$ cat config.mk
export PLATFORM = ihp-sg13g2
export DESIGN_NAME = mem_copy_engine
export DESIGN_NICKNAME = d
export VERILOG_FILES = /design/src/rtl/cpu16_pkg.sv /design/src/rtl/mem_copy_addr_gen.sv /design/src/rtl/mem_copy_engine.sv
export SDC_FILE = /design/constraint.sdc
export NUM_CORES = 1
export LEC_CHECK = 0
export ABC_AREA = 0
export BUFFER_PORTS_ARGS = -buffer_cell sg13g2_buf_2
export CORE_ASPECT_RATIO = 1.5
export CORE_MARGIN = 22
export CORE_UTILIZATION = 38
export DETAILED_ROUTE_END_ITERATION = 16
export GPL_ROUTABILITY_DRIVEN = 0
export HOLD_SLACK_MARGIN = 0.08
export PLACE_DENSITY = 0.57
export SLEW_MARGIN = 30
export SYNTH_ARGS = -nofsm -noshare
export SYNTH_HDL_FRONTEND = slang
export SYNTH_SLANG_ARGS = --single-unit
$ cat constraint.sdc
create_clock -name clk_i -period 2.6 [get_ports clk_i]
set_input_delay 0.52 -clock clk_i [delete_from_list [all_inputs] [get_ports clk_i]]
set_output_delay 0.52 -clock clk_i [all_outputs]
set_load 0.005 [all_outputs]
$ cat src/rtl/cpu16_pkg.sv
// ============================================================================
// Module      : cpu16_pkg
// Description : Shared CPU16 widths and the block-copy engine state encoding.
// Revision    : 1.0 - initial release
// ============================================================================
`default_nettype none

package cpu16_pkg;

    localparam int ADDR_W_DEF = 16;
    localparam int DATA_W_DEF = 16;

    typedef logic [1:0] state_t;

    localparam state_t ST_IDLE  = 2'd0;
    localparam state_t ST_READ  = 2'd1;
    localparam state_t ST_WRITE = 2'd2;
    localparam state_t ST_DONE  = 2'd3;

endpackage

`default_nettype wire

$ cat src/rtl/mem_copy_addr_gen.sv
// ============================================================================
// Module      : mem_copy_addr_gen
// Description : Base/index/remaining counters producing source and destination
//               word addresses plus a last-word flag for the copy engine.
// Revision    : 1.0 - initial release
// ============================================================================
`default_nettype none

module mem_copy_addr_gen
    import cpu16_pkg::*;
#(
    parameter int ADDR_W = ADDR_W_DEF
) (
    input  logic              clk_i,
    input  logic              rst_i,
    input  logic              load_i,
    input  logic              step_i,
    input  logic [ADDR_W-1:0] src_i,
    input  logic [ADDR_W-1:0] dst_i,
    input  logic [15:0]       len_i,
    output logic [ADDR_W-1:0] src_addr_o,
    output logic [ADDR_W-1:0] dst_addr_o,
    output logic              last_o
);

    logic [ADDR_W-1:0] src_q;
    logic [ADDR_W-1:0] dst_q;
    logic [15:0]       idx_q;
    logic [15:0]       remaining_q;

    always_ff @(posedge clk_i or posedge rst_i) begin
        if (rst_i) begin
            src_q       <= '0;
            dst_q       <= '0;
            idx_q       <= '0;
            remaining_q <= '0;
        end else if (load_i) begin
            src_q       <= src_i;
            dst_q       <= dst_i;
            idx_q       <= '0;
            remaining_q <= len_i;
        end else if (step_i) begin
            idx_q       <= idx_q + 16'd1;
            remaining_q <= remaining_q - 16'd1;
        end
    end

    // Additions are truncated to ADDR_W, giving the silent wrap at the top of memory.
    assign src_addr_o = src_q + ADDR_W'(idx_q);
    assign dst_addr_o = dst_q + ADDR_W'(idx_q);
    assign last_o     = (remaining_q == 16'd1);

endmodule

`default_nettype wire

$ cat src/rtl/mem_copy_engine.sv
// ============================================================================
// Module      : mem_copy_engine
// Description : Block-copy initiator on the CPU16 data-memory port; copies one
//               word every two cycles (READ then WRITE) in ascending order.
// Revision    : 1.0 - initial release
// ============================================================================
`default_nettype none

module mem_copy_engine
    import cpu16_pkg::*;
#(
    parameter int ADDR_W = ADDR_W_DEF,
    parameter int DATA_W = DATA_W_DEF
) (
    input  logic              clk_i,
    input  logic              rst_i,
    input  logic              start_i,
    input  logic              abort_i,
    input  logic [ADDR_W-1:0] src_addr_i,
    input  logic [ADDR_W-1:0] dst_addr_i,
    input  logic [15:0]       length_i,
    output logic              busy_o,
    output logic              done_o,
    output logic [ADDR_W-1:0] address_o,
    output logic [DATA_W-1:0] write_data_o,
    output logic              mem_write_o,
    output logic              mem_read_o,
    input  logic [DATA_W-1:0] read_data_i
);

    state_t            state_q;
    state_t            state_d;
    logic [DATA_W-1:0] data_q;
    logic              accept;
    logic              last_word;
    logic [ADDR_W-1:0] src_addr;
    logic [ADDR_W-1:0] dst_addr;

    assign accept = start_i && ((state_q == ST_IDLE) || (state_q == ST_DONE));

    mem_copy_addr_gen #(
        .ADDR_W (ADDR_W)
    ) u_addr_gen (
        .clk_i      (clk_i),
        .rst_i      (rst_i),
        .load_i     (accept),
        .step_i     (state_q == ST_WRITE),
        .src_i      (src_addr_i),
        .dst_i      (dst_addr_i),
        .len_i      (length_i),
        .src_addr_o (src_addr),
        .dst_addr_o (dst_addr),
        .last_o     (last_word)
    );

    always_ff @(posedge clk_i or posedge rst_i) begin
        if (rst_i) begin
            state_q <= ST_IDLE;
        end else begin
            state_q <= state_d;
        end
    end

    always_comb begin
        state_d = state_q;
        case (state_q)
            ST_IDLE, ST_DONE: begin
                if (!start_i)                state_d = ST_IDLE;
                else if (length_i == 16'd0)  state_d = ST_DONE;
                else                         state_d = ST_READ;
            end
            ST_READ:  state_d = abort_i ? ST_IDLE : ST_WRITE;
            ST_WRITE: begin
                if (abort_i)        state_d = ST_IDLE;
                else if (last_word) state_d = ST_DONE;
                else                state_d = ST_READ;
            end
            default:  state_d = ST_IDLE;
        endcase
    end

    always_ff @(posedge clk_i or posedge rst_i) begin
        if (rst_i) begin
            data_q <= '0;
        end else if (state_q == ST_READ) begin
            data_q <= read_data_i;
        end
    end

    // Memory strobes depend only on registered state, so an async reset drops them at once.
    always_comb begin
        busy_o       = 1'b0;
        done_o       = 1'b0;
        address_o    = '0;
        write_data_o = '0;
        mem_write_o  = 1'b0;
        mem_read_o   = 1'b0;
        case (state_q)
            ST_READ: begin
                busy_o     = 1'b1;
                address_o  = src_addr;
                mem_read_o = 1'b1;
            end
            ST_WRITE: begin
                busy_o       = 1'b1;
                address_o    = dst_addr;
                write_data_o = data_q;
                mem_write_o  = 1'b1;
            end
            ST_DONE:  done_o = 1'b1;
            default: ;
        endcase
    end

endmodule

`default_nettype wire

==> results.json, run 1 <==
{
  "grtUsagemetal2": 0.173,
  "cts_root_buffer": "buf_8",
  "final_hold_viol_count": 0,
  "crit_required_ns": 2.08,
  "grt_pass1_wl_um": 27400,
  "path_max_fanout": 6,
  "crit_path_max_incr_delay_ns": 0.19,
  "reg2reg_from": "state_q[0]$_DFF_PP0_",
  "metal3_usage": 0.0954,
  "num_rows": 48,
  "synthTopCellsByArea": "dfrbpq_1 47%, mux2_1 14%, xnor2_1 5.8%",
  "holdBufCountCts": 0,
  "viasPerCell": 5.70,
  "diodes": 0,
  "yosysUniqueCellTypes": 35,
  "cts_buffers": 17,
  "die_area_mm2": 0.0376,
  "intPower_mw": 3.52,
  "syn2layout_area_growth_pct": 23.5,
  "first_global_vias": 3977,
  "slew_headroom": 0.894,
  "drv_fanout": 1,
  "synth.largest_area_cell": "dfrbpq_1",
  "pwr-share-comb": 0.192,
  "core_mm2": 0.0220,
  "path_buf_inv": 4,
  "fin_crit_ns": 2.74,
  "top_usage_layer": "Metal2",
  "cts.sinks": 82,
  "cts_tree": "done",
  "layout.nets": 703,
  "dp_hpwl_um": 13800,
  "holdCritPathClass": "flop to flop",
  "avgSynthCellArea_um2": 17.5,
  "syn_nets": 551,
  "p_seq_frac": 0.503,
  "antenna_found_initial": 0,
  "swShare": 0.213,
  "portBuffers": 103,
  "postRouteAntennaNets": 0,
  "critPathSlowestCell": "mux2_2",
  "htree_levels": 4,
  "hold_ws_ns": 0.313,
  "path_clk_slew_ns": 0.03,
  "criticalPathCategory": "flop to output port",
  "drc": 0,
  "pwr_density_cell_mw_per_mm2": 428,
  "track_usage": 0.0647,
  "first_iter_violations": 138,
  "fin_crit_sh": 1.05,
  "grt.metal4_usage": 0,
  "yosys_warnings": 1,
  "worstPathCellList": "nand2b_2, buf_8, inv_16, mux2_2, xnor2_1, nor3_2, nand2_1, a22oi_1, nand3b_1, nand4_1, o21ai_1, nand4_1, buf_2, a21o_1, nand3_1, buf_2",
  "dp_cells": 594,
  "fillers": 1321,
  "rsz0062_at_grt": "yes",
  "violations": "fanout limit, setup timing",
  "leakage_nw": 788,
  "max_freq_mhz": 365,
  "nWellTaps": 0,
  "crit_path_start": "state_q[0]$_DFF_PP0_",
  "cap_viol_max_count": 0,
  "synth_seq_cells": 82,
  "wl_per_cell_um": 27.3,
  "clk_latency_ns": 0.29,
  "synth_area_mm2": 0.00846,
  "status": "finished with violations",
  "setup_viol": 2,
  "dr.pass1.iters": 4,
  "arrival_ns": 2.22,
  "drt-total-wl_um": 17700,
  "die_y_um": 227,
  "crit_path_start_kind": "flop",
  "tightest_slew_ns": 0.267,
  "grt_max_degree": 17,
  "synth_top_area_share": 0.475,
  "min_from": "data_q[5]$_DFFE_PP0P_",
  "finClkSkew_ns": 0.00636,
  "drive_gt1_frac": 0.230,
  "layoutNonFillerInstCount": 647,
  "clock_path_buffers": 2,
  "syn_inst": 483,
  "die_x_um": 166,
  "yosysSeqAreaShare": 0.475,
  "io_pins": 104,
  "overflow": 0,
  "endpoint_kind": "output port",
  "crit_family": "simple AND/OR/NAND/NOR gates",
  "maxSlewViolCount": 0,
  "fin_ws_ns": -0.136,
  "irDropWorstVdd_uv": 5480,
  "clock_power_share": 0.305,
  "start_util": 0.384,
  "p_switching_uw": 955,
  "dr_total_vias": 3688,
  "tns_ns": -0.252
}
## power by group through the flow
stage               Clock (mW)  Combinational, mW  Sequential, mW
floorplan                    0              0.611            2.21
global placement             0              0.815            2.26
detailed placement           0              0.831            2.26
CTS                       1.39              0.856            2.25
global route              1.45              0.955            2.28
finish                    1.36              0.861            2.25
## registers in the layout, indices dropped and copies added (netlist names)
signal                  cells
u_addr_gen.dst_q           16
u_addr_gen.src_q           16
u_addr_gen.idx_q           16
state_q                     2
data_q                     16
u_addr_gen.remaining_q     16
## area by class of cell
| cell class | count | area [µm²] | share of cell area |
|---|---|---|---|
| Multi-Input combinational cell | 353 | 4050 | 0.388 |
| Sequential cell | 82 | 4020 | 0.385 |
| Timing Repair Buffer | 166 | 1440 | 0.138 |
| Clock buffer | 17 | 749 | 0.0717 |
| Inverter | 15 | 112 | 0.0108 |
| Clock inverter | 14 | 76.2 | 0.00729 |
## Yosys cell counts
master    instances
a21o_1            9
a21oi_1          14
a221oi_1          2
a22oi_1           5
and2_1           30
and3_2            1
and4_2            1
buf_1            22
buf_16            1
buf_2             8
buf_4             1
buf_8             1
dfrbpq_1         82
inv_1            14
inv_16            1
mux2_1           63
nand2_1          29
nand2_2           1
nand2b_1         10
nand2b_2          1
nand3_1          13
nand3b_1          2
nand4_1           5
nor2_1           53
nor2_2            4
nor2b_1           8
nor3_1           11
nor3_2            2
nor4_1            7
o21ai_1          25
or2_1             7
or3_1             1
or4_1             1
xnor2_1          34
xor2_1           14
## metal layers
layer | up-vias | wire (µm)
Metal1 | 2008 | -
Metal2 | 1640 | 10100
Metal3 | 40 | 7370
Metal4 | 0 | 157
Metal5 | - | 0
## path summary, 6_finish.rpt
| check | endpoint | slack, ns | cells after the start |
|---|---|---|---|
| setup / recovery | address_o[15] | -0.14 | 16 |
| hold / removal | data_q[5]$_DFFE_PP0P_ | 0.31 | 1 |
| setup reg to reg | u_addr_gen.idx_q[15]$_DFFE_PP0P_ | 0.50 | 15 |
| hold reg to reg | data_q[5]$_DFFE_PP0P_ | 0.31 | 1 |
| max in group asynchronous | data_q[8]$_DFFE_PP0P_ | 1.36 | 5 |
| min in group asynchronous | u_addr_gen.remaining_q[12]$_DFFE_PP0P_ | 0.59 | 2 |
## cell families (layout without fill, tap and decap cells)
logic type,after synthesis,in the layout,share of synthesized area
xor+xnor,48,48,0.0824
flops,82,82,0.475
buf+inv,48,212,0.0504
simple gates,187,187,0.192
compound gates,55,55,0.0652
mux,63,63,0.135
## cells in the final DEF, fill, tap and decap left out, drive strengths merged, types with 8 or more instances in the layout
master / netlist / routed
and2: 30 / 30
o21ai: 25 / 25
dfrbpq: 82 / 82
nor3: 13 / 13
mux2: 63 / 63
a21oi: 14 / 14
buf: 33 / 183
nor2b: 8 / 8
nor2: 57 / 57
nand2: 30 / 30
a21o: 9 / 9
xnor2: 34 / 34
nand2b: 11 / 11
inv: 15 / 29
xor2: 14 / 14
nand3: 13 / 13
## per-stage QoR
| stage | util | worst slack, ns | area (µm²) | power (mW) |
|---|---|---|---|---|
| final | 0.474 | -0.136 | 10400 | 4.47 |
| after CTS | 0.470 | -0.134 | 10400 | 4.50 |
| after detailed placement | 0.426 | -0.0526 | 9380 | 3.09 |
| after global routing | 0.474 | -0.381 | 10400 | 4.68 |
| after floorplan | - | 0.422 | 8460 | 2.83 |
| after global placement | 0.426 | 0.0617 | 9380 | 3.07 |
## timing repair
item,CTS,global route
setup buffers,12,10
gates resized for setup,8,8
pin swaps,10,17
endpoints found under the hold margin,0,0
endpoints found under the setup margin,10,10
Power figures use the tool's default switching activity.
==> run 2, diff against run 1 <==
- CTS_BUF_LIST: unset -> sg13g2_buf_8
==> run 2 against run 1 <==
Effect of this change:
- the flow still finishes with violations (fanout limit, setup timing)
- maximum frequency rose by 2.3%
- cell area fell by 3.2%
- non-clock buffer count rose by 2
- critical path type unchanged
- largest cell class unchanged
==> results.json, run 2 (synthesis results as in run 1) <==
{
  "tightest_slew_ns": 0.265,
  "worstPathCellList": "nand2b_2, buf_8, buf_4, mux2_1, nand2_1, a221oi_1, o21ai_1, and2_1, nand3b_1, nand4_1, buf_1, buf_2, nor2b_1, o21ai_1, xnor2_1, nor2_1, buf_2",
  "overflow": 0,
  "drc": 0,
  "die_area_mm2": 0.0376,
  "drv_fanout": 1,
  "cts_tree": "done",
  "pre_cts_slack_ns": -0.0526,
  "pwr_density_cell_mw_per_mm2": 390,
  "slew_headroom": 0.894,
  "rsz0062_at_grt": "yes",
  "die_y_um": 227,
  "num_rows": 48,
  "start_util": 0.384,
  "endpoint_kind": "output port",
  "first_iter_violations": 148,
  "dr_total_vias": 3701,
  "cap_viol_max_count": 0,
  "crit_required_ns": 2.08,
  "viasPerCell": 5.70,
  "maxSlewViolCount": 0,
  "fillers": 1344,
  "fin_crit_sh": 1.03,
  "drt-total-wl_um": 17600,
  "holdCritPathClass": "flop to flop",
  "tns_ns": -0.121,
  "fin_crit_ns": 2.67,
  "track_usage": 0.0643,
  "drive_gt1_frac": 0.231,
  "critPathSlowestCell": "a221oi_1",
  "clock_path_buffers": 2,
  "dr.pass1.iters": 4,
  "final_cell_mix": "110 x buf_2, 82 x dfrbpq_1, 61 x mux2_1",
  "diodes": 0,
  "cts_buffers": 17,
  "grt_max_degree": 17,
  "arrival_ns": 2.15,
  "io_pins": 104,
  "crit_path_start_kind": "flop",
  "fin_ws_ns": -0.0750,
  "clk_latency_ns": 0.23,
  "crit_path_max_incr_delay_ns": 0.20,
  "core_mm2": 0.0220,
  "final_hold_viol_count": 0,
  "layout_commonest_cell": "buf_2",
  "violations": "fanout limit, setup timing",
  "finClkSkew_ns": 0.00273,
  "die_x_um": 166,
  "path_clk_slew_ns": 0.03,
  "max_freq_mhz": 374,
  "path_buf_inv": 5,
  "grt_pass1_wl_um": 27100,
  "dp_hpwl_um": 13800,
  "cts_root_buffer": "buf_8",
  "setup_viol": 2,
  "syn2layout_area_growth_pct": 19.6,
  "status": "finished with violations",
  "htree_levels": 4,
  "portBuffers": 103,
  "nWellTaps": 0,
  "leakage_nw": 798,
  "total_power_mw": 3.95,
  "path_max_fanout": 8,
  "wl_per_cell_um": 27.1,
  "regArea_mm2": 0.00402,
  "criticalPathCategory": "flop to output port",
  "multi_input_area_mm2": 0.00405,
  "layout.nets": 705,
  "postRouteAntennaNets": 0,
  "cts.sinks": 82,
  "antenna_found_initial": 0,
  "crit_family": "simple AND/OR/NAND/NOR gates",
  "irDropWorstVdd_uv": 4160,
  "first_global_vias": 3952
}
[run 2: changes by cell type in the layout (fill, tap and decap cells not counted)]
cell	change
buf_16	-16
buf_8	+16
buf_2	+2
dfrbpq_1	+1
dfrbpq_2	-1
[run 2: per-layer routing]
metal / global-route usage / vias to the layer above / routed length [µm]
Metal4: 0 / 3 / 224
Metal2: 0.173 / 1661 / 9980
Metal5: 0 / - / 20
Metal3: 0.0939 / 30 / 7340
Metal1: - / 2007 / -
[run 2: path summary, 6_finish.rpt]
| path | startpoint | end | slack (ns) | depth (start not counted) |
|---|---|---|---|---|
| worst max-delay path | state_q[0]$_DFF_PP0_ | address_o[14] | -0.07 | 17 |
| worst min-delay path | data_q[5]$_DFFE_PP0P_ | data_q[5]$_DFFE_PP0P_ | 0.31 | 1 |
| worst max register to register | state_q[0]$_DFF_PP0_ | u_addr_gen.idx_q[15]$_DFFE_PP0P_ | 0.52 | 15 |
| worst min register to register | data_q[5]$_DFFE_PP0P_ | data_q[5]$_DFFE_PP0P_ | 0.31 | 1 |
| max in group asynchronous | rst_i | data_q[11]$_DFFE_PP0P_ | 1.30 | 5 |
| min in group asynchronous | rst_i | u_addr_gen.remaining_q[12]$_DFFE_PP0P_ | 0.65 | 2 |
[run 2: final cells by class]
cell class	count	share of cell area
clock inverters	14	0.00753
multi-input cells	353	0.400
repair buffers	168	0.144
clock buffers	17	0.0396
inverters	15	0.0111
flip-flops and latches	82	0.397
[run 2: report_power, final]
| part | switching, mW | total (mW) | internal, mW |
|---|---|---|---|
| clock network | 0.352 | 0.845 | 0.492 |
| registers | 0.133 | 2.25 | 2.11 |
| logic | 0.391 | 0.860 | 0.470 |
[run 2: timing repair]
action,in CTS,in global routing
hold buffers,0,0
pin swaps,8,19
resized for setup,7,10
endpoints found under the setup margin,8,10
setup buffers,10,14
[run 2: through the flow]
step / hold WS (ns) / instances / util / cell area [µm²]
after floorplan: 0.297 / 483 / - / 8460
after global placement: 0.308 / 594 / 0.426 / 9380
after detailed placement: 0.309 / 594 / 0.426 / 9380
after CTS: 0.319 / 635 / 0.453 / 9990
after global routing: 0.328 / 649 / 0.459 / 10100
final: 0.314 / 649 / 0.459 / 10100
==> run 3, diff against run 2 <==
--- a/constraint.sdc
+++ b/constraint.sdc
@@ -3,2 +3,2 @@
 set_output_delay 0.52 -clock clk_i [all_outputs]
-set_load 0.005 [all_outputs]
+set_load 0.1 [all_outputs]
==> run 3 against run 2 <==
Effect of this change:
- the run still ends with fanout limit, setup timing unresolved
- worst setup slack worse by 0.10 ns
- critical path depth fell by 1
- via count increased by 2.2%
- cell area up 5.9%
- combinational power increased by 65%
- routed wire length decreased by 1.0%
- sequential share of layout area is 2.2 points lower
- power increased by 14%
- clock-buffer cell count unchanged
- sequential power is essentially flat
- die area stayed put
- clock skew grew 0.0013 ns
- largest power group unchanged
==> results.json, run 3 (synthesis results as in run 1) <==
{
  "status": "finished with violations",
  "violations": "fanout limit, setup timing",
  "holdBufCountCts": 0,
  "clk_latency_ns": 0.23,
  "arrival_ns": 2.26,
  "drv_fanout": 1,
  "criticalPathCategory": "flop to output port",
  "clock_path_buffers": 2,
  "track_usage": 0.0637,
  "hold_depth": 1,
  "fin_ws_ns": -0.179,
  "total_power_mw": 4.51,
  "cts.sinks": 82,
  "dp_hpwl_um": 13600,
  "endpoint_kind": "output port",
  "pre_cts_slack_ns": -0.0642,
  "r2r_cells": 16,
  "overflow": 0,
  "nWellTaps": 0,
  "cap_viol_max_count": 0,
  "io_pins": 104,
  "finClkSkew_ns": 0.00399,
  "first_iter_violations": 211,
  "num_rows": 48,
  "drt-total-wl_um": 17400,
  "core_mm2": 0.0220,
  "drc": 0,
  "die_y_um": 227,
  "cts_root_buffer": "buf_8",
  "grt_max_degree": 17,
  "multi_input_area_mm2": 0.00410,
  "crit_required_ns": 2.08,
  "regArea_mm2": 0.00402,
  "die_area_mm2": 0.0376,
  "viasPerCell": 5.77,
  "final_hold_viol_count": 0,
  "tightest_slew_ns": 0.273,
  "slew_headroom": 0.891,
  "portBuffers": 103,
  "fillers": 1250,
  "drive_gt1_frac": 0.248,
  "cts_buffers": 17,
  "crit_path_start_kind": "flop",
  "syn2layout_area_growth_pct": 26.7,
  "fin_crit_sh": 1.07,
  "final_cell_mix": "95 x buf_2, 82 x dfrbpq_1, 63 x buf_1",
  "antenna_found_initial": 0,
  "path_clk_slew_ns": 0.03,
  "max_freq_mhz": 360,
  "pwr_density_cell_mw_per_mm2": 420,
  "htree_levels": 4,
  "maxSlewViolCount": 0,
  "irDropWorstVdd_uv": 4120,
  "cts_tree": "done",
  "setup_viol": 4,
  "first_global_vias": 4016,
  "die_x_um": 166,
  "holdCritPathClass": "flop to flop",
  "dr_total_vias": 3784,
  "design_area_mm2": 0.0107,
  "leakage_nw": 791,
  "start_util": 0.384,
  "layout.nets": 712,
  "diodes": 0,
  "dpl_cell_area_mm2": 0.00992,
  "rsz0062_at_grt": "yes",
  "dr.pass1.iters": 4,
  "wl_per_cell_um": 26.5,
  "layout_commonest_cell": "buf_2",
  "postRouteAntennaNets": 0,
  "path_max_fanout": 7,
  "fin_crit_ns": 2.78,
  "grt_pass1_wl_um": 26900
}
## run 3: cell count changes in the layout (fill, tap and decap cells not counted), sizes merged
| cell | before | now |
|---|---|---|
| buf | 185 | 192 |
## run 3: worst paths after layout
check / from / endpoint / slack [ns]
hold reg to reg: data_q[8]$_DFFE_PP0P_ / data_q[8]$_DFFE_PP0P_ / 0.31
max in group asynchronous: rst_i / u_addr_gen.idx_q[7]$_DFFE_PP0P_ / 1.29
setup reg to reg: state_q[0]$_DFF_PP0_ / u_addr_gen.idx_q[15]$_DFFE_PP0P_ / 0.37
setup / recovery: state_q[0]$_DFF_PP0_ / address_o[15] / -0.18
min in group asynchronous: rst_i / data_q[11]$_DFFE_PP0P_ / 0.64
hold / removal: data_q[8]$_DFFE_PP0P_ / data_q[8]$_DFFE_PP0P_ / 0.31
## run 3: stage by stage
stage                     utilization  hold WS, ns  TNS (ns)  instances
final                           0.486        0.315    -0.376        656
after floorplan                     -        0.297    -0.131        483
after CTS                       0.485        0.319    -0.917        655
after detailed placement        0.450        0.308   -0.0826        597
after global placement          0.450        0.309   -0.0305        597
after global routing            0.486        0.330     -1.66        656
## run 3: timing repair
item | in CTS | in global routing
endpoints found under the setup margin | 8 | 13
gates cloned | 0 | 0
pin swaps | 17 | 18
gates resized for setup | 22 | 8
setup buffers | 27 | 8
## run 3: report_power, final
group	internal [mW]	switching [mW]
logic	0.664	0.758
registers	2.11	0.129
clock network	0.492	0.350
total	3.27	1.24
## run 3: critical path: stages, from the launching register on
cell and delay [ns]:
dfrbpq_1 0.17, nand2b_2 0.11, buf_8 0.10, inv_16 0.03, buf_4 0.10, mux2_1 0.15, nand2_2 0.08, a221oi_1 0.21
o21ai_1 0.09, and2_1 0.11, nand3b_1 0.05, nand4_1 0.17, o21ai_1 0.07, nand4_1 0.19, nand3_1 0.07, nand3_1 0.18
buf_16 0.15
## run 3: final cells by class
type | count | area share
multi-input combinational | 353 | 0.382
sequential | 82 | 0.375
timing repair buffer | 175 | 0.188
clock buffer | 17 | 0.0374
inverter | 15 | 0.0105
clock inverter | 14 | 0.00711
## run 3: metal layers
metal,track usage,wire length [µm],vias up
Metal5,0,0,-
Metal4,0,457,0
Metal2,0.168,9640,1694
Metal3,0.0956,7290,71
Metal1,-,-,2019
